$ cat src/rtl/board_row_fetch_if.sv
// Board row fetch bundle: mapper request, board RAM read port, committed row.
// Piece overlay signals exist only when PIECE_OVERLAY_EN is defined.
interface board_row_fetch_if #(
    parameter int unsigned BOARD_W = 10,
    parameter int unsigned CELL_W  = 16,
    parameter int unsigned ADDR_W  = 8
);
    logic              i_ld_row;
    logic [7:0]        i_row_num;
    logic [ADDR_W-1:0] o_ram_addr;
    logic              o_ram_rd_en;
    logic [CELL_W-1:0] i_ram_rdata;
    logic [CELL_W-1:0] o_row [BOARD_W];
    logic              o_row_ready;
    logic              o_busy;
`ifdef PIECE_OVERLAY_EN
    logic              i_piece_valid;
    logic [3:0]        i_piece_x [4];
    logic [4:0]        i_piece_y [4];
    logic [CELL_W-1:0] i_piece_color;
`endif

    // Mapper/RAM side
    modport master (
`ifdef PIECE_OVERLAY_EN
        output i_piece_valid, i_piece_x, i_piece_y, i_piece_color,
`endif
        output i_ld_row, i_row_num, i_ram_rdata,
        input  o_ram_addr, o_ram_rd_en, o_row, o_row_ready, o_busy
    );

    // Fetch engine side
    modport slave (
`ifdef PIECE_OVERLAY_EN
        input  i_piece_valid, i_piece_x, i_piece_y, i_piece_color,
`endif
        input  i_ld_row, i_row_num, i_ram_rdata,
        output o_ram_addr, o_ram_rd_en, o_row, o_row_ready, o_busy
    );
endinterface

$ cat src/rtl/board_row_fetch.sv
// Fetches one board row from cell RAM into a shadow buffer and commits it atomically.
// Optional PIECE_OVERLAY_EN replaces captured cells covered by the falling piece.
module board_row_fetch #(
    parameter int unsigned BOARD_W = 10,
    parameter int unsigned BOARD_H = 20,
    parameter int unsigned CELL_W  = 16,
    parameter int unsigned ADDR_W  = 8
) (
    input logic               Clk,
    input logic               reset,
    board_row_fetch_if.slave  bus
);
    localparam int unsigned ROW_W = 8;
    localparam int unsigned COL_W = (BOARD_W > 1) ? $clog2(BOARD_W) : 1;
    localparam logic [COL_W-1:0] LAST_COL = COL_W'(BOARD_W - 1);

    if (BOARD_W * BOARD_H > (1 << ADDR_W)) begin : g_addr_chk
        $error("board_row_fetch: BOARD_W*BOARD_H exceeds the RAM address space");
    end

    typedef enum logic [1:0] {S_IDLE, S_ISSUE, S_DRAIN, S_COMMIT} state_t;

    state_t            r_state, w_state_nxt;
    logic [COL_W-1:0]  r_col, w_col_nxt, w_cap_idx;
    logic              r_prev_ld;
    logic [ROW_W-1:0]  r_row_q, w_row_sel;
    logic [CELL_W-1:0] r_shadow [BOARD_W];
    logic [CELL_W-1:0] r_row    [BOARD_W];
    logic              r_row_ready, r_ram_rd_en, r_busy;
    logic [ADDR_W-1:0] r_ram_addr, w_ram_addr_nxt;
    logic              w_start, w_blank, w_cap, w_commit, w_rd_en_nxt;
    logic [CELL_W-1:0] w_cell;

    assign w_start   = bus.i_ld_row & ~r_prev_ld;
    assign w_row_sel = w_start ? bus.i_row_num : r_row_q;
    assign w_blank   = (w_row_sel >= ROW_W'(BOARD_H));

    always_ff @(posedge Clk) begin
        if (!reset) begin
            r_state <= S_IDLE;
            r_col   <= '0;
        end else begin
            r_state <= w_state_nxt;
            r_col   <= w_col_nxt;
        end
    end

    // Any new request edge restarts the sequence, even mid-fetch
    always_comb begin
        w_state_nxt = r_state;
        w_col_nxt   = r_col;
        if (w_start) begin
            w_col_nxt   = '0;
            w_state_nxt = w_blank ? S_COMMIT : S_ISSUE;
        end else begin
            case (r_state)
                S_ISSUE: begin
                    if (r_col == LAST_COL) w_state_nxt = S_DRAIN;
                    else                   w_col_nxt   = r_col + COL_W'(1);
                end
                S_DRAIN:  w_state_nxt = S_COMMIT;
                S_COMMIT: w_state_nxt = S_IDLE;
                default:  ;
            endcase
        end
    end

    // Next values of the registered outputs, aligned to the state they belong to
    always_comb begin
        w_rd_en_nxt    = (w_state_nxt == S_ISSUE);
        w_ram_addr_nxt = r_ram_addr;
        if (w_rd_en_nxt)
            w_ram_addr_nxt = ADDR_W'(w_row_sel) * ADDR_W'(BOARD_W) + ADDR_W'(w_col_nxt);
        w_commit  = (w_state_nxt == S_COMMIT);
        w_cap     = ((r_state == S_ISSUE) && (r_col != '0)) || (r_state == S_DRAIN);
        w_cap_idx = (r_state == S_DRAIN) ? LAST_COL : (r_col - COL_W'(1));
    end

`ifdef PIECE_OVERLAY_EN
    logic w_hit;
    always_comb begin
        w_hit = 1'b0;
        for (int k = 0; k < 4; k++) begin
            if ((ROW_W'(bus.i_piece_y[k]) == r_row_q) &&
                (ROW_W'(bus.i_piece_x[k]) == ROW_W'(w_cap_idx)))
                w_hit = 1'b1;
        end
        w_cell = (bus.i_piece_valid && w_hit) ? bus.i_piece_color : bus.i_ram_rdata;
    end
`else
    assign w_cell = bus.i_ram_rdata;
`endif

    // A commit from DRAIN folds in the last cell directly; a commit straight from a request is a blank row
    always_ff @(posedge Clk) begin
        if (!reset) begin
            r_prev_ld   <= 1'b0;
            r_row_q     <= '0;
            r_ram_rd_en <= 1'b0;
            r_ram_addr  <= '0;
            r_busy      <= 1'b0;
            r_row_ready <= 1'b0;
            for (int c = 0; c < BOARD_W; c++) begin
                r_shadow[c] <= '0;
                r_row[c]    <= '0;
            end
        end else begin
            r_prev_ld   <= bus.i_ld_row;
            if (w_start) r_row_q <= bus.i_row_num;
            r_ram_rd_en <= w_rd_en_nxt;
            r_ram_addr  <= w_ram_addr_nxt;
            r_busy      <= (w_state_nxt != S_IDLE);
            r_row_ready <= w_commit;
            for (int c = 0; c < BOARD_W; c++) begin
                if (w_cap && (w_cap_idx == COL_W'(c))) r_shadow[c] <= w_cell;
                if (w_commit) begin
                    if (w_start)               r_row[c] <= '0;
                    else if (c == BOARD_W - 1) r_row[c] <= w_cell;
                    else                       r_row[c] <= r_shadow[c];
                end
            end
        end
    end

    assign bus.o_ram_rd_en = r_ram_rd_en;
    assign bus.o_ram_addr  = r_ram_addr;
    assign bus.o_row_ready = r_row_ready;
    assign bus.o_busy      = r_busy;
    assign bus.o_row       = r_row;
endmodule
$ cat src/flat_wrapper.sv
// flat-port wrapper written by rule: the top's interface ports become plain ports
module board_row_fetch_flat 
#(
    parameter int unsigned BOARD_W = 10,
    parameter int unsigned BOARD_H = 20,
    parameter int unsigned CELL_W  = 16,
    parameter int unsigned ADDR_W  = 8
)
  (Clk, reset, bus_i_ld_row, bus_i_row_num, bus_i_ram_rdata, bus_o_ram_addr, bus_o_ram_rd_en, bus_o_row, bus_o_row_ready, bus_o_busy);
  board_row_fetch_if #(.BOARD_W(BOARD_W), .CELL_W(CELL_W), .ADDR_W(ADDR_W)) bus_i ();
  input logic Clk;
  input logic reset;
  input wire logic [$bits(bus_i.i_ld_row)-1:0] bus_i_ld_row;
  input wire logic [$bits(bus_i.i_row_num)-1:0] bus_i_row_num;
  input wire logic [$bits(bus_i.i_ram_rdata)-1:0] bus_i_ram_rdata;
  output wire logic [$bits(bus_i.o_ram_addr)-1:0] bus_o_ram_addr;
  output wire logic [$bits(bus_i.o_ram_rd_en)-1:0] bus_o_ram_rd_en;
  output wire logic [$bits(bus_i.o_row)-1:0] bus_o_row;
  output wire logic [$bits(bus_i.o_row_ready)-1:0] bus_o_row_ready;
  output wire logic [$bits(bus_i.o_busy)-1:0] bus_o_busy;
  assign bus_i.i_ld_row = bus_i_ld_row;
  assign bus_i.i_row_num = bus_i_row_num;
  assign bus_i.i_ram_rdata = bus_i_ram_rdata;
  assign bus_o_ram_addr = bus_i.o_ram_addr;
  assign bus_o_ram_rd_en = bus_i.o_ram_rd_en;
  assign bus_o_row = {>>{bus_i.o_row}};
  assign bus_o_row_ready = bus_i.o_row_ready;
  assign bus_o_busy = bus_i.o_busy;
  board_row_fetch #(.BOARD_W(BOARD_W), .BOARD_H(BOARD_H), .CELL_W(CELL_W), .ADDR_W(ADDR_W)) u_core (.Clk(Clk), .reset(reset), .bus(bus_i));
endmodule
$ cat config.mk
export PLATFORM = asap7
export DESIGN_NAME = board_row_fetch_flat
export DESIGN_NICKNAME = d
export VERILOG_FILES = /design/src/rtl/board_row_fetch_if.sv /design/src/rtl/board_row_fetch.sv /design/src/flat_wrapper.sv
export SDC_FILE = /design/constraint.sdc
export NUM_CORES = 1
export LEC_CHECK = 0
export ABC_AREA = 1
export ABC_CLOCK_PERIOD_IN_PS = 550
export BUFFER_PORTS_ARGS = -buffer_cell BUFx2_ASAP7_75t_R
export CAP_MARGIN = 10
export CORE_ASPECT_RATIO = 0.75
export CORE_MARGIN = 1.2
export CORE_UTILIZATION = 59
export CORNER = TC
export CTS_CLUSTER_DIAMETER = 8
export CTS_CLUSTER_SIZE = 30
export DETAILED_ROUTE_END_ITERATION = 12
export HOLD_SLACK_MARGIN = 2.0
export PLACE_DENSITY_LB_ADDON = 0.12
export SYNTH_ARGS = -nofsm -noshare
export SYNTH_HDL_FRONTEND = slang
export SYNTH_SLANG_ARGS = --single-unit
export TNS_END_PERCENT = 1
$ cat constraint.sdc
# times in ps, capacitances in fF
create_clock -name Clk -period 550 [get_ports Clk]
set_input_delay 82.5 -clock Clk [delete_from_list [all_inputs] [get_ports Clk]]
set_output_delay 82.5 -clock Clk [all_outputs]
set_load 2 [all_outputs]
$ cat asap7_excerpts/config.mk
# Excerpt of asap7/config.mk
# A value set with ?= is a default, which the design's own settings replace.
export DONT_USE_CELLS          = *x1p*_ASAP7* *xp*_ASAP7*
export DONT_USE_CELLS          += SDF* ICG*
export IO_PLACER_H             ?= M4
export IO_PLACER_V             ?= M5
export MIN_ROUTING_LAYER       ?= M2
export MIN_CLK_ROUTING_LAYER   ?= M4
export MAX_ROUTING_LAYER       ?= M7
$ cat asap7_excerpts/tech.lef
# Excerpt of asap7/lef/asap7_tech_1x_201209.lef
LAYER M1
  TYPE ROUTING ;
  DIRECTION VERTICAL ;
  PITCH 0.036 ;
  WIDTH 0.018 ;
END M1
LAYER M2
  TYPE ROUTING ;
  DIRECTION HORIZONTAL ;
  WIDTH 0.018 ;
  PITCH 0.045 0.036 ;
END M2
LAYER M3
  TYPE ROUTING ;
  DIRECTION VERTICAL ;
  PITCH 0.036 ;
  WIDTH 0.018 ;
END M3
LAYER M4
  TYPE ROUTING ;
  DIRECTION HORIZONTAL ;
  PITCH 0.048 ;
  WIDTH 0.024 ;
END M4
LAYER M5
  TYPE ROUTING ;
  DIRECTION VERTICAL ;
  PITCH 0.048 ;
  WIDTH 0.024 ;
END M5
LAYER M6
  TYPE ROUTING ;
  DIRECTION HORIZONTAL ;
  PITCH 0.064 ;
  WIDTH 0.032 ;
END M6
LAYER M7
  TYPE ROUTING ;
  DIRECTION VERTICAL ;
  PITCH 0.064 ;
  WIDTH 0.032 ;
  TYPE ROUTING ;
  DIRECTION VERTICAL ;
END M7
# Excerpt of asap7/lef/asap7sc7p5t_28_R_1x_220121a.lef
SITE asap7sc7p5t
  CLASS CORE ;
  SIZE 0.054 BY 0.270 ;
END asap7sc7p5t
$ cat asap7_excerpts/setRC.tcl
# Excerpt of asap7/setRC.tcl
# kohm/um and fF/um, for estimates until the routed wires are extracted.
set_layer_rc -layer M2 -resistance 4.62311E-02 -capacitance 1.84542E-01
set_layer_rc -layer M3 -resistance 3.63251E-02 -capacitance 1.53955E-01
set_layer_rc -layer M4 -resistance 2.03083E-02 -capacitance 1.89434E-01
set_layer_rc -layer M5 -resistance 1.93005E-02 -capacitance 1.71593E-01
set_layer_rc -layer M6 -resistance 1.18619E-02 -capacitance 1.76146E-01
set_layer_rc -layer M7 -resistance 1.25311E-02 -capacitance 1.47030E-01
set_wire_rc -signal -resistance 3.23151E-02 -capacitance 1.73323E-01
set_wire_rc -clock -resistance 5.13971E-02 -capacitance 1.44549E-01
$ cat asap7_excerpts/cells.lib
/* Excerpt of the cell library that the flow read, with its values unchanged. Cells: for some kinds
   of gate, the type with the most instances after synthesis of the first run. It also covers part
   of the worst setup path after layout of the first run. Some of that path's arcs have their delay
   table, with only the index points near the path's slews and loads. Further tables are examples,
   with their first few index points only. All files have the units and conditions of the first.
   Other cells, attributes and tables are omitted. */
/* asap7/lib/NLDM/asap7sc7p5t_INVBUF_RVT_TT_nldm_220122.lib.gz */
library (asap7sc7p5t_INVBUF_RVT_TT_nldm_211120) {
  delay_model : table_lookup;
  capacitive_load_unit (1,ff);
  leakage_power_unit : "1pW";
  time_unit : "1ps";
  voltage_unit : "1V";
  input_threshold_pct_fall : 50;
  input_threshold_pct_rise : 50;
  nom_temperature : 25;
  nom_voltage : 0.7;
  output_threshold_pct_fall : 50;
  output_threshold_pct_rise : 50;
  slew_lower_threshold_pct_fall : 10;
  slew_lower_threshold_pct_rise : 10;
  slew_upper_threshold_pct_fall : 90;
  slew_upper_threshold_pct_rise : 90;
  operating_conditions (PVT_0P7V_25C) {
    process : 1;
    temperature : 25;
    voltage : 0.7;
  }
  lu_table_template (delay_template_7x7_x1) {
    variable_1 : input_net_transition;
    variable_2 : total_output_net_capacitance;
  }
  cell (BUFx10_ASAP7_75t_R) {
    area : 0.20412;
    pin (Y) {
      direction : output;
      function : "A";
      timing () {
        related_pin : "A";
        timing_sense : positive_unate;
        timing_type : combinational;
        cell_fall (delay_template_7x7_x1) {
          index_1 ("40, 80");
          index_2 ("46.08, 92.16, 184.32");
          values ( \
            "50.4936, 66.3514, 97.2964", \
            "61.8474, 77.7196, 108.656" \
          );
        }
      }
    }
    pin (A) {
      direction : input;
      capacitance : 1.20694;
      rise_capacitance : 1.20694;
      fall_capacitance : 1.20673;
    }
  }
  cell (INVx1_ASAP7_75t_R) {
    area : 0.04374;
    leakage_power () {
      value : 51.1588;
    }
    pin (Y) {
      direction : output;
      function : "!A";
      timing () {
        related_pin : "A";
        timing_sense : negative_unate;
        timing_type : combinational;
        cell_fall (delay_template_7x7_x1) {
          index_1 ("10, 20, 40");
          index_2 ("0.72, 1.44");
          values ( \
            "7.71302, 10.1596", \
            "10.1061, 13.3743", \
            "13.269, 17.8226" \
          );
        }
      }
    }
    pin (A) {
      direction : input;
      capacitance : 0.619928;
      rise_capacitance : 0.619928;
      fall_capacitance : 0.619647;
    }
  }
}
/* asap7/lib/NLDM/asap7sc7p5t_OA_RVT_TT_nldm_211120.lib.gz */
library (asap7sc7p5t_OA_RVT_TT_nldm_211120) {
  lu_table_template (delay_template_7x7_x1) {
    variable_1 : input_net_transition;
    variable_2 : total_output_net_capacitance;
  }
  power_lut_template (power_template_7x7_x1) {
    variable_1 : input_transition_time;
    variable_2 : total_output_net_capacitance;
  }
  cell (OAI21x1_ASAP7_75t_R) {
    area : 0.11664;
    leakage_power () {
      value : 140.085;
    }
    pin (Y) {
      direction : output;
      function : "(!A1 * !A2) + (!B)";
      timing () {
        related_pin : "A1";
        timing_sense : negative_unate;
        timing_type : combinational;
        cell_rise (delay_template_7x7_x1) {
          index_1 ("10, 20");
          index_2 ("2.88, 5.76");
          values ( \
            "20.4185, 31.5702", \
            "23.7343, 34.8714" \
          );
        }
      }
      internal_power () {
        related_pin : "B";
        when : "(!A1 * A2)";
        rise_power (power_template_7x7_x1) {
          index_1 ("5, 10, 20");
          index_2 ("0.72, 1.44, 2.88");
          values ( \
            "0.340016, 0.343668, 0.349536", \
            "0.330112, 0.336726, 0.33913", \
            "0.325808, 0.327741, 0.335366" \
          );
        }
      }
    }
    pin (A1) {
      direction : input;
      capacitance : 1.1124;
      rise_capacitance : 1.1124;
      fall_capacitance : 1.09705;
    }
    pin (A2) {
      direction : input;
      capacitance : 0.952497;
      rise_capacitance : 0.952497;
      fall_capacitance : 0.952422;
    }
    pin (B) {
      direction : input;
      capacitance : 1.25069;
      rise_capacitance : 1.24855;
      fall_capacitance : 1.25069;
    }
  }
}
/* asap7/lib/NLDM/asap7sc7p5t_SEQ_RVT_TT_nldm_220123.lib */
library (asap7sc7p5t_SEQ_RVT_TT_nldm_220123) {
  lu_table_template (delay_template_7x7) {
    variable_1 : input_net_transition;
    variable_2 : total_output_net_capacitance;
  }
  power_lut_template (passive_power_template_7x1) {
    variable_1 : input_transition_time;
  }
  cell (DFFHQNx1_ASAP7_75t_R) {
    area : 0.2916;
    leakage_power () {
      value : 229.737;
    }
    pin (QN) {
      direction : output;
      function : "IQN";
      timing () {
        related_pin : "CLK";
        timing_sense : non_unate;
        timing_type : rising_edge;
        cell_fall (delay_template_7x7) {
          index_1 ("20, 40");
          index_2 ("5.76, 11.52, 23.04");
          values ( \
            "76.3841, 97.0178, 135.181", \
            "82.014, 102.663, 140.816" \
          );
        }
      }
    }
    pin (CLK) {
      direction : input;
      capacitance : 0.474736;
      rise_capacitance : 0.474467;
      fall_capacitance : 0.474736;
      internal_power () {
        when : "(!D * !QN)";
        fall_power (passive_power_template_7x1) {
          index_1 ("5, 10, 20");
          values ( \
            "0.573837, 0.570405, 0.564506" \
          );
        }
      }
    }
    pin (D) {
      direction : input;
      capacitance : 0.558822;
      rise_capacitance : 0.558822;
      fall_capacitance : 0.555706;
    }
    ff (IQN,IQNN) {
      clocked_on : "CLK";
      next_state : "!D";
    }
  }
}
/* asap7/lib/NLDM/asap7sc7p5t_SIMPLE_RVT_TT_nldm_211120.lib.gz */
library (asap7sc7p5t_SIMPLE_RVT_TT_nldm_211120) {
  lu_table_template (delay_template_7x7_x1) {
    variable_1 : input_net_transition;
    variable_2 : total_output_net_capacitance;
  }
  cell (AND2x2_ASAP7_75t_R) {
    area : 0.08748;
    pin (Y) {
      direction : output;
      function : "(A * B)";
      timing () {
        related_pin : "B";
        timing_sense : positive_unate;
        timing_type : combinational;
        cell_rise (delay_template_7x7_x1) {
          index_1 ("80, 160, 320");
          index_2 ("1.44, 2.88, 5.76");
          values ( \
            "35.9253, 39.6315, 46.0417", \
            "44.7857, 48.6958, 55.1477", \
            "55.5272, 59.9823, 66.7524" \
          );
        }
      }
    }
    pin (A) {
      direction : input;
      capacitance : 0.483326;
      rise_capacitance : 0.483326;
      fall_capacitance : 0.470103;
    }
    pin (B) {
      direction : input;
      capacitance : 0.526322;
      rise_capacitance : 0.526025;
      fall_capacitance : 0.526322;
    }
  }
  cell (NAND2x1_ASAP7_75t_R) {
    area : 0.08748;
    leakage_power () {
      value : 91.2355;
    }
    pin (Y) {
      direction : output;
      function : "(!A) + (!B)";
      timing () {
        related_pin : "B";
        timing_sense : negative_unate;
        timing_type : combinational;
        cell_rise (delay_template_7x7_x1) {
          index_1 ("10, 20, 40");
          index_2 ("0.72, 1.44, 2.88");
          values ( \
            "10.162, 13.1686, 19.0423", \
            "13.3084, 16.7799, 22.6515", \
            "17.7759, 22.5123, 29.8862" \
          );
        }
      }
    }
    pin (A) {
      direction : input;
      capacitance : 0.990183;
      rise_capacitance : 0.990183;
      fall_capacitance : 0.953971;
    }
    pin (B) {
      direction : input;
      capacitance : 0.990331;
      rise_capacitance : 0.988843;
      fall_capacitance : 0.990331;
    }
  }
  cell (NOR2x1_ASAP7_75t_R) {
    area : 0.08748;
    leakage_power () {
      value : 82.0628;
    }
    pin (Y) {
      direction : output;
      function : "(!A * !B)";
    }
    pin (A) {
      direction : input;
      capacitance : 1.00136;
      rise_capacitance : 0.963743;
      fall_capacitance : 1.00136;
    }
    pin (B) {
      direction : input;
      capacitance : 1.01718;
      rise_capacitance : 1.01718;
      fall_capacitance : 1.01471;
    }
  }
  cell (NOR2x2_ASAP7_75t_R) {
    area : 0.1458;
    pin (Y) {
      direction : output;
      function : "(!A * !B)";
      timing () {
        related_pin : "B";
        timing_sense : negative_unate;
        timing_type : combinational;
        cell_fall (delay_template_7x7_x1) {
          index_1 ("5, 10, 20");
          index_2 ("5.76, 11.52, 23.04");
          values ( \
            "14.8267, 24.2517, 43.0262", \
            "16.5004, 25.9813, 44.7766", \
            "20.0166, 29.4381, 48.2054" \
          );
        }
      }
    }
    pin (A) {
      direction : input;
      capacitance : 1.93079;
      rise_capacitance : 1.86264;
      fall_capacitance : 1.93079;
    }
    pin (B) {
      direction : input;
      capacitance : 2.05083;
      rise_capacitance : 2.05083;
      fall_capacitance : 2.04352;
    }
  }
}
The excerpt's cells in the synthesized netlist of the first run

Cells by type:

| library cell     | count | area (um2) |
|---|---|---|
| DFFHQNx1         | 329   | 95.936 |
| INVx1            | 284   | 12.422 |
| OAI21x1          | 163   | 19.012 |
| NOR2x1           | 161   | 14.084 |
| NAND2x1          | 134   | 11.722 |
| AND2x2           | 17    | 1.487 |
| NOR2x2           | 2     | 0.292 |
| other types (21) | 429   | 50.388 |
| all cells        | 1,519 | 205.345 |

Cell delays on the worst setup path of the routed design of the first run

With extracted wires. A load is pins plus wire; the timer also models wire resistance, so a delay can differ from the table's value at that load.

Kind: register to register
Launch clock arrival: 87.7 ps

Arcs:

| library cell | pins      | transitions  | wire delay to the input (ps) | slew at the input (ps) | fanout | load capacitance (fF) | arc delay (ps) |
|---|---|---|---|---|---|---|---|
| DFFHQNx1     | CLK to QN | rise to fall | 0.0                          | 20.1                   | 6      | 8.22                  | 84.9 |
| NAND2x2      | A to Y    | fall to rise | 0.5                          | 72.0                   | 14     | 16.96                 | 64.1 |
| AND2x2       | B to Y    | rise to rise | 4.0                          | 95.3                   | 1      | 2.12                  | 39.3 |
| NOR2x2       | B to Y    | rise to fall | 0.2                          | 17.0                   | 5      | 5.93                  | 19.0 |
| NAND2x1      | B to Y    | fall to rise | 0.7                          | 31.1                   | 2      | 2.33                  | 24.0 |
| INVx1        | A to Y    | rise to fall | 0.3                          | 33.6                   | 1      | 1.15                  | 14.7 |
| OAI21x1      | A1 to Y   | fall to rise | 0.1                          | 15.9                   | 4      | 4.13                  | 27.1 |
| INVx2        | A to Y    | rise to fall | 0.4                          | 43.8                   | 2      | 1.67                  | 13.7 |
| NAND2x1      | B to Y    | fall to rise | 0.1                          | 15.4                   | 2      | 1.83                  | 16.6 |
| NAND2x1      | B to Y    | rise to fall | 0.1                          | 25.2                   | 4      | 4.88                  | 24.7 |
| BUFx10       | A to Y    | fall to fall | 1.0                          | 50.7                   | 55     | 60.38                 | 42.3 |
| OAI21x1      | A2 to Y   | fall to rise | 49.6                         | 159.3                  | 1      | 0.63                  | 29.2 |

Arrival time: 544.2 ps
Required time: 614.2 ps
Path slack: 70.0 ps

==> out/metrics.cfg, run 1 <==
[run_status]
status = complete, but fails checks
violations = max-slew violations

[cts]
holdBufCountCts = 0
cts_buffers = 16
post-cts-setup-buffer-count = 0
cts_tree = built
path_clk_slew_ps = 23
cts_buffer_depth = 3
cts_sinks = 329
clk_latency_ps = 88
cts_resized = 0
cts_root_buf = BUFx8
cts_max_level = 1

[synth]
postSynthCellCount = 1519
synth-seq-area-share = 0.467
ys.flop_type = DFFHQNx1
yosysWarnings = 2
ys_types = 28
netlist_area_um2 = 205
synth_comb_area_leader = simple AND/OR/NAND/NOR gates
syn_area_per_cell_um2 = 0.135
yosysMostFrequentCell = DFFHQNx1
synthSimpleGateAreaFrac = 0.219
netlist.area_leader.share = 0.467
yosys-top-cells-area = DFFHQNx1 47%, OAI21x1 9.3%, NOR2x1 6.9%
synth_nets = 1550
synth_largest_area_cell = DFFHQNx1
synth_fa_ha_area_frac = 0.00398
synth_compound_area_frac = 0.204
netlist_top_cells_count = 329 x DFFHQNx1, 284 x INVx1, 163 x OAI21x1, 161 x NOR2x1, 134 x NAND2x1
synthArstFlopShare = 0
synthXorXnorAreaFrac = 0.00859
ys_ff_latch = 329

[timing]
hold_viol = 0
min_period_ps = 480
min_period_over_period = 0.873
slew_violations = 9
fin_tns_setup_ps = 0
worst_slew_margin_rel = -0.0109
clock.fmax_mhz = 2080
skew_ps = 9.63
setup_viol = 0
tightest_slew_ps = 323
grt_setup_unrepaired = no

[grt]
grt_max_degree = 99
grt-ovfl-total = 0
grt_pass1_wl_mm = 6.18
grt_pass1_vias = 11925
grt_use_total = 0.105

[power_and_ir_drop]
pwr-share-seq = 0.541
p_comb_frac = 0.099
leakage_nw = 204
p_int_w = 0.000980
cellPowerDensity_nw_per_um2 = 5920
p_total_w = 0.00133
clkPwrFrac = 0.360
p_sw_w = 0.000352
peakVddDrop_mv = 4.10
swShare = 0.264

[setup_path]
cp-end-kind = flop
crit_type = flop to flop
ff2ff_path_depth = 11
ff2ff_setup_slack_ps = 70
r2r-end = u_core.bus.o_row[93]
cp-start-kind = flop
reg2reg_from = u_core.r_prev_ld
cp_max_fo = 55
worst-endpoint-arrival_ps = 544
worst_ep_required_time_ps = 614

[routing]
wl_mm = 3.92
drt_first_iter_violations = 281
dr.pass1.iters = 6
dr_total_vias = 12738
drc = 0
wl_m3_mm = 1.93
wl_m2_mm = 1.53
top_layer_used = M5
drt.antenna.violating_nets = 0
wl_m4_um = 363
wl_per_cell_um = 2.20
vias_per_cell = 7.14

[floorplanning]
core_area_um2 = 342
start_util = 0.600
dieArea_um2 = 444
num_rows = 59
die_h_um = 18.6
pin_count = 198
die_w_um = 23.9

[finish]
final_nets = 1691
diodes = 0
drive_above_1_share = 0.170
num-fill-cells = 1869
area_growth_pct = 9.52

[hold_path]
hold_path_class = primary input to flop
min_from = bus_i_ram_rdata[5]
hold_depth = 2
min_to = u_core.r_shadow[0][133]

[run]
drv_cap = 0

[placement]
dpl.hpwl_mm = 2.83
port_buffers = 197
gp_congestion = 0.569

[worst max path at each step]
stage / slack [ps] / start / to
global route: 57 / u_core.r_prev_ld / u_core.bus.o_row[64]
CTS: 94 / u_core.r_col[0] / u_core.r_shadow[0][69]
floorplan: 63 / bus_i_ld_row / u_core.bus.o_ram_addr[7]
global placement: 87 / bus_i_ld_row / u_core.bus.o_ram_addr[7]
detailed placement: 82 / bus_i_ld_row / u_core.bus.o_ram_addr[7]
finish: 70 / u_core.r_prev_ld / u_core.bus.o_row[93]
[per-layer routing]
metal,vias up,GRT usage
M1,5049,-
M2,6865,0.249
M3,673,0.217
M4,151,0.0281
M5,0,0.0148
M6,0,0
M7,-,0
[cell type report]
cell class | count | area, um2 | area share
tap | 118 | 3.44 | 0.0153
sequential | 329 | 95.9 | 0.427
clock buffer | 20 | 5.77 | 0.0257
timing repair buffer | 218 | 16.6 | 0.0738
clock inverter | 5 | 1.18 | 0.00525
inverter | 285 | 12.5 | 0.0558
multi-input combinational | 810 | 89.4 | 0.398
[cell usage in the layout (no fill, tap or decap), drive strengths merged]
cell	instances
DFFHQN	329
INV	288
BUF	238
OAI21	163
NOR2	163
NAND2	139
NAND3	68
OAI22	64
AOI21	51
OR3	42
AO22	32
AO21	31
OR4	18
AND2	17
XOR2	9
FA	4
AOI211	3
XNOR2	2
CKINVDC	2
OR2	1
OA21	1
AND4	1
AND3	1
[registers in the layout (all words and copies together), names as in the netlist]
name and cells:
u_core.r_shadow 144, u_core.bus.o_ram_addr 8, u_core.r_row_q 7, u_core.bus.o_busy 1, u_core.r_state 2, u_core.bus.o_row_ready 1
u_core.bus.o_row 160, u_core.bus.o_ram_rd_en 1, u_core.r_col 4, u_core.r_prev_ld 1
[logic make-up (layout without fill, tap and decap cells)]
logic type | after synthesis | after routing
xor+xnor | 11 | 11
simple gates | 450 | 450
fa+ha+maj | 4 | 4
flops | 329 | 329
compound gates | 345 | 345
buf+inv | 380 | 528
[power by group through the flow]
stage / registers, W / logic (W) / clock network [W]
CTS: 0.000722 / 0.000132 / 0.000483
finish: 0.000721 / 0.000131 / 0.000480
global placement: 0.000749 / 0.000131 / 0
global route: 0.000720 / 0.000138 / 0.000500
detailed placement: 0.000749 / 0.000132 / 0
floorplan: 0.000748 / 0.000114 / 0
[metrics by stage]
| stage | setup WS (ps) | std cells | utilization | hold WS [ps] | cell area [um2] |
|---|---|---|---|---|---|
| global placement | 87.4 | 1760 | 0.637 | 51.3 | 218 |
| global route | 57.4 | 1785 | 0.657 | 26.1 | 225 |
| finish | 70.0 | 1785 | 0.657 | 29.6 | 225 |
| detailed placement | 82.2 | 1760 | 0.637 | 51.8 | 218 |
| floorplan | 63.4 | 1519 | - | 50.3 | 205 |
| CTS | 94.4 | 1785 | 0.657 | 31.5 | 225 |
[worst max-delay path: stages, from the launching register on]
cell	delay [ps]
DFFHQNx1	85
NAND2x2	64
AND2x2	39
NOR2x2	19
NAND2x1	24
INVx1	15
OAI21x1	27
INVx2	14
NAND2x1	17
NAND2x1	25
BUFx10	42
OAI21x1	29
No activity file was read; power rests on OpenSTA's default activity.
==> inputs of run 2 (changes only) <==
--- a/config.mk
+++ b/config.mk
@@ -9,10 +9,13 @@
 export ABC_CLOCK_PERIOD_IN_PS = 550
 export BUFFER_PORTS_ARGS = -buffer_cell BUFx2_ASAP7_75t_R
 export CAP_MARGIN = 10
+export CELL_PAD_IN_SITES_DETAIL_PLACEMENT = 0
+export CELL_PAD_IN_SITES_GLOBAL_PLACEMENT = 2
 export CORE_ASPECT_RATIO = 0.75
 export CORE_MARGIN = 1.2
-export CORE_UTILIZATION = 59
+export CORE_UTILIZATION = 39
 export CORNER = TC
+export CTS_BUF_LIST = BUFx16f_ASAP7_75t_R
 export CTS_CLUSTER_DIAMETER = 8
 export CTS_CLUSTER_SIZE = 30
 export DETAILED_ROUTE_END_ITERATION = 12
==> run 2 against run 1 <==
Effect of this change: the flow still finishes with violations (max-slew violations); first-iteration DRC count is 18% lower; largest power group unchanged; sequential cell count unchanged; non-clock buffer count decreased by 4; final area rose by 2.9%; count of clock-buffer cells in the layout grew 2; die area grew 45%; clock power grew 33%; global-route usage is 2.2 points lower; largest cell class unchanged; hold slack improved by 11 ps.
==> out/metrics.cfg, run 2 (synthesized netlist as in run 1, its figures left out) <==
[setup_path]
cp-end-kind = flop
worst_ep_required_time_ps = 612  ; -2 ps
cp-start-kind = flop
worst-endpoint-arrival_ps = 568  ; +24 ps
crit_type = flop to flop
cp_max_fo = 74  ; +35%

[routing]
drt.antenna.violating_nets = 0  ; unchanged
vias_per_cell = 6.85  ; -4.1%
wl_m3_mm = 2.06  ; +7.0%
wl_mm = 4.48  ; +14%
wl_m4_um = 218  ; -40%
dr.pass1.iters = 3  ; -3
dr_total_vias = 12720  ; -0.14%
wl_m2_mm = 2.07  ; +35%
drc = 0  ; unchanged
wl_per_cell_um = 2.41  ; +9.8%
drt_first_iter_violations = 230  ; -18%

[floorplanning]
die_h_um = 22.3  ; +20%
die_w_um = 28.9  ; +21%
start_util = 0.395  ; -0.205
num_rows = 73  ; +24%
dieArea_um2 = 644  ; +45%
pin_count = 198  ; unchanged
core_area_um2 = 520  ; +52%

[hold_path]
hold_path_class = primary input to flop

[finish]
final_nets = 1692  ; +0.059%
final_common_cell = DFFHQNx1
largest_register_ff_count = 160  ; unchanged
layout_common_cells = 329 x DFFHQNx1, 282 x INVx1, 197 x BUFx2
drive_above_1_share = 0.174  ; +0.00397
diodes = 0  ; unchanged
num-fill-cells = 2784  ; +49%
area_growth_pct = 12.7
fin_util = 0.445  ; -0.212

[timing]
slew_violations = 58  ; +49
min_period_over_period = 0.920  ; +0.0470
clock.fmax_mhz = 1980  ; -5.1%
setup_ws_ps = 44.2  ; -25.8 ps
fin_tns_setup_ps = 0  ; unchanged
setup_viol = 0  ; unchanged
worst_slew_margin_rel = -0.393  ; -0.382
min_period_ps = 506  ; +25.8 ps
tightest_slew_ps = 446  ; +122 ps
grt_setup_unrepaired = no
hold_viol = 0  ; unchanged
skew_ps = 9.05  ; -0.585 ps

[grt]
grt_use_total = 0.0825  ; -0.0225
grt-ovfl-total = 0  ; unchanged
grt_max_degree = 114  ; +15%
grt_pass1_wl_mm = 6.81  ; +10%
grt_pass1_vias = 12040  ; +0.96%

[power_and_ir_drop]
cellPowerDensity_nw_per_um2 = 6450  ; +8.9%
peakVddDrop_mv = 2.87  ; -30%
leakage_nw = 210  ; +2.7%
p_total_w = 0.00149  ; +12%

[placement]
pre_cts_ws_ps = 68.2  ; -14.1 ps
port_buffers = 197  ; unchanged
dpl.hpwl_mm = 3.09  ; +9.1%
gp_congestion = 0.543  ; -4.7%

[run_status]
violations = max-slew violations
status = complete, but fails checks

[cts]
cts_buffers = 21  ; +5
cts_resized = 0  ; unchanged
cts_buffer_depth = 3  ; unchanged
cts_sinks = 329  ; unchanged
cts_root_buf = BUFx16f
post-cts-setup-buffer-count = 0  ; unchanged
path_clk_slew_ps = 25  ; +2 ps
cts_max_level = 1  ; unchanged
cts_tree = built
holdBufCountCts = 0  ; unchanged
clk_latency_ps = 76  ; -11 ps

[run]
drv_cap = 0  ; unchanged

[run 2: changes by cell type in the layout (fill, tap and decap cells not counted), moves of 2 or more]
cell	previous run	this run
CKINVDCx12	0	3
BUFx8	3	0
CKINVDCx11	0	2
INVx6	2	0
CKINVDCx10	0	2
BUFx6f	3	5
BUFx10	3	1
BUFx16f	14	22
BUFx3	16	10
[run 2: layout make-up]
class	instances	area, um2	area share
clock buffer	22	7.06	0.0305
timing repair buffer	214	16.6	0.0717
clock inverter	15	4.58	0.0198
multi-input combinational	810	89.4	0.386
tap	183	5.34	0.0231
inverter	285	12.5	0.0542
sequential	329	95.9	0.414
[run 2: stage by stage]
| step | hold slack, ps | instance area, um2 | instances |
|---|---|---|---|
| 2_1_floorplan | 50.3 | 205 | 1519 |
| 3_5_place_dp | 51.8 | 220 | 1821 |
| 6_report | 40.2 | 231 | 1858 |
| 4_1_cts | 38.8 | 231 | 1858 |
| 5_1_grt | 34.5 | 231 | 1858 |
| 3_3_place_gp | 51.6 | 220 | 1821 |
[run 2: per-layer routing]
layer,up-vias,share of wire,track usage
M1,5058,-,-
M2,7096,0.46,0.213
M3,417,0.46,0.158
M4,149,0.049,0.0175
M5,0,0.029,0.0143
M6,0,0,0
M7,-,0,0
[run 2: worst paths after layout]
path	startpoint	to	slack [ps]	cells past startpoint
worst max-delay path	u_core.r_prev_ld	u_core.bus.o_row[38]	44	10
worst max register to register	u_core.r_prev_ld	u_core.bus.o_row[38]	44	10
worst min-delay path	bus_i_ram_rdata[0]	u_core.r_shadow[0][128]	40	2
worst min register to register	u_core.bus.o_row[32]	u_core.bus.o_row[32]	51	1
[run 2: worst max-delay path, cell delays in order (launching register included)]
cell and delay [ps]:
DFFHQNx1 85, NAND2x2 56, AND2x2 36, NOR2x2 19, NAND2x1 22, INVx1 14, OAI21x1 47, NOR2x1 42
BUFx24 41, NAND2x1 49, OAI21x1 17
[run 2: power breakdown]
part	leakage (nW)	switching, W	total (W)	internal (W)
Sequential	72.1	0.00000444	0.000721	0.000717
Clock	15.4	0.000326	0.000638	0.000312
Combinational	122	0.000102	0.000134	0.0000320
Total	210	0.000432	0.00149	0.00106
==> inputs of run 3 (changes only) <==
--- a/config.mk
+++ b/config.mk
@@ -7,18 +7,18 @@
 export LEC_CHECK = 0
 export ABC_AREA = 1
 export ABC_CLOCK_PERIOD_IN_PS = 550
-export BUFFER_PORTS_ARGS = -buffer_cell BUFx2_ASAP7_75t_R
 export CAP_MARGIN = 10
 export CELL_PAD_IN_SITES_DETAIL_PLACEMENT = 0
 export CELL_PAD_IN_SITES_GLOBAL_PLACEMENT = 2
 export CORE_ASPECT_RATIO = 0.75
 export CORE_MARGIN = 1.2
-export CORE_UTILIZATION = 39
+export CORE_UTILIZATION = 42
 export CORNER = TC
 export CTS_BUF_LIST = BUFx16f_ASAP7_75t_R
 export CTS_CLUSTER_DIAMETER = 8
 export CTS_CLUSTER_SIZE = 30
 export DETAILED_ROUTE_END_ITERATION = 12
+export DONT_BUFFER_PORTS = 1
 export HOLD_SLACK_MARGIN = 2.0
 export PLACE_DENSITY_LB_ADDON = 0.12
 export SYNTH_ARGS = -nofsm -noshare
==> run 3 against run 2 <==
Effect of this change: the run now ends clean; clock skew increased by 0.39 ps; setup slack improved by 53 ps; clock power decreased by 11%; die area decreased by 6.5%; utilization increased by 0.33 points; critical path depth increased by 1; via count decreased by 6.5%; critical endpoint is now u_core.bus.o_row[108]; final cell count decreased by 11%; highest routed layer unchanged; routed wire length decreased by 2.1%; maximum frequency increased by 12%.
==> out/metrics.cfg, run 3 (synthesized netlist as in run 1, its figures left out) <==
[setup_path]
r2r-end = u_core.bus.o_row[108]
ff2ff_setup_slack_ps = 97  ; +53 ps
cp-start-kind = flop
critPathMaxStageDelay_ps = 84  ; about the same
ff2ff_path_depth = 11  ; +1
crit_type = flop to flop
slowest_stage = DFFHQNx1
worst-endpoint-arrival_ps = 505  ; -63 ps
reg2reg_from = u_core.r_prev_ld
cp-end-kind = flop
crit_chain = NAND2x2 > AND2x2 > NOR2x2 > NAND2x1 > INVx1 > OAI21x1 > INVx2 > NAND2x1 > BUFx3 > NAND2x1 > AOI21x1
worst_ep_required_time_ps = 603  ; -9 ps
cp_max_fo = 39  ; -47%
cpMostUsedCell = NAND2x1

[cts]
clk_latency_ps = 76  ; about the same
cts_buffers = 19  ; -9.5%
cts_max_level = 1  ; unchanged
path_clk_slew_ps = 18  ; -7 ps
post-cts-setup-buffer-count = 0  ; unchanged
cts_sinks = 329  ; unchanged
holdBufCountCts = 0  ; unchanged
cts_root_buf = BUFx16f
cts_resized = 0  ; unchanged
cts_tree = built
cts_buffer_depth = 3  ; unchanged

[timing]
setup_ws_ps = 97.3  ; +53.1 ps
grt_setup_unrepaired = no
min_period_over_period = 0.823  ; -0.0966
holdWs_ps = 8.40  ; -31.8 ps
setup_viol = 0  ; unchanged
skew_ps = 9.44  ; +0.390 ps
tightest_slew_ps = 234  ; -212 ps
min_period_ps = 453  ; -53.1 ps
hold_viol = 0  ; unchanged
worst_slew_margin_rel = 0.270  ; +0.663
fin_tns_setup_ps = 0  ; unchanged
clock.fmax_mhz = 2210  ; +12%
slew_violations = 0  ; -100%

[finish]
final_common_cell = DFFHQNx1
num-fill-cells = 2488  ; -11%
largest_register_ff_count = 160  ; unchanged
drive_above_1_share = 0.0674  ; -0.106
area_growth_pct = 5.10
final_nets = 1502  ; -11%
diodes = 0  ; unchanged
layout_common_cells = 329 x DFFHQNx1, 282 x INVx1, 163 x OAI21x1

[hold_path]
min_to = u_core.bus.o_ram_addr[6]
hold_path_class = primary input to flop
hold_depth = 2  ; unchanged
min_from = reset

[placement]
gp_congestion = 0.540  ; -0.53%
pre_cts_ws_ps = 108  ; +39.9 ps
dpl.hpwl_mm = 3.12  ; +1.0%
port_buffers = 0  ; -100%

[power_and_ir_drop]
pwr-share-seq = 0.512  ; +0.029
p_comb_frac = 0.085  ; -0.005
cellPowerDensity_nw_per_um2 = 6530  ; +1.3%
p_sw_w = 0.000390  ; -9.6%
leakage_nw = 185  ; -12%
swShare = 0.277  ; -0.0121
clkPwrFrac = 0.404  ; -0.023
peakVddDrop_mv = 2.49  ; -13%
p_int_w = 0.00102  ; -4.0%

[floorplanning]
pin_count = 198  ; unchanged
dieArea_um2 = 602  ; -6.5%
start_util = 0.426  ; +0.0317
core_area_um2 = 482  ; -7.4%
num_rows = 70  ; -4.1%
die_h_um = 21.5  ; -3.2%
die_w_um = 27.9  ; -3.3%

[routing]
drc = 0  ; unchanged
wl_mm = 4.39  ; -2.1%
dr_total_vias = 11899  ; -6.5%
wl_per_cell_um = 2.64  ; +9.6%
drt_first_iter_violations = 194  ; -16%
vias_per_cell = 7.17  ; +4.7%
drt.antenna.violating_nets = 0  ; unchanged
dr.pass1.iters = 4  ; +1

[grt]
grt_max_degree = 78  ; -32%
grt-ovfl-total = 0  ; unchanged
grt_pass1_wl_mm = 6.64  ; -2.5%
grt_use_total = 0.0871  ; +0.00455
grt_pass1_vias = 11181  ; -7.1%

[run_status]
status = finished, final reports clean

[run]
drv_cap = 0  ; unchanged

## run 3: changes by cell type in the layout (fill, tap and decap cells not counted), sizes merged
cell,delta
BUF,-190
CKINVDC,-2
INV,+1
## run 3: worst max-delay path by stage
| stage | startpoint | to | slack, ps |
|---|---|---|---|
| floorplan | bus_i_ld_row | u_core.bus.o_ram_addr[7] | 63 |
| global placement | u_core.r_prev_ld | u_core.bus.o_row[4] | 114 |
| detailed placement | u_core.r_prev_ld | u_core.bus.o_row[1] | 108 |
| CTS | u_core.r_prev_ld | u_core.bus.o_row[93] | 101 |
| global route | u_core.r_prev_ld | u_core.bus.o_row[110] | 76 |
| finish | u_core.r_prev_ld | u_core.bus.o_row[108] | 97 |
## run 3: stage by stage
step | util | area (um2) | power, W | cells
2_1_floorplan | - | 205 | 0.000862 | 1519
3_3_place_gp | 0.428 | 206 | 0.000870 | 1626
3_5_place_dp | 0.428 | 206 | 0.000871 | 1626
4_1_cts | 0.448 | 216 | 0.00142 | 1660
5_1_grt | 0.448 | 216 | 0.00145 | 1660
6_report | 0.448 | 216 | 0.00141 | 1660
## run 3: power by group through the flow
stage          registers, W  logic, W  clock network (W)
6_report           0.000721  0.000119           0.000569
3_5_place_dp       0.000749  0.000122                  0
5_1_grt            0.000720  0.000127           0.000598
2_1_floorplan      0.000748  0.000114                  0
3_3_place_gp       0.000749  0.000121                  0
4_1_cts            0.000723  0.000122           0.000578
## run 3: worst max-delay path, delay by kind of cell, from the launching register on
family	cells	cell delay [ps]
AO/OA/AOI/OAI	2	43
flip-flops	1	84
buffers and inverters	3	95
AND/OR/NAND/NOR	6	171
## run 3: layout make-up
| type | count | area [um2] | area share |
|---|---|---|---|
| clock buffer | 20 | 6.42 | 0.0297 |
| multi-input combinational | 810 | 89.4 | 0.414 |
| timing repair buffer | 26 | 2.92 | 0.0135 |
| clock inverter | 14 | 3.46 | 0.0160 |
| inverter | 285 | 12.5 | 0.0581 |
| tap | 176 | 5.13 | 0.0238 |
| sequential | 329 | 95.9 | 0.445 |
## run 3: routing by layer
| layer | vias to the layer above | wire length (um) | global-route usage |
|---|---|---|---|
| M1 | 4677 | - | - |
| M6 | 0 | 0 | 0 |
| M2 | 6558 | 1920 | 0.211 |
| M4 | 182 | 274 | 0.0244 |
| M5 | 0 | 181 | 0.0170 |
| M7 | - | 0 | 0 |
| M3 | 482 | 2020 | 0.171 |
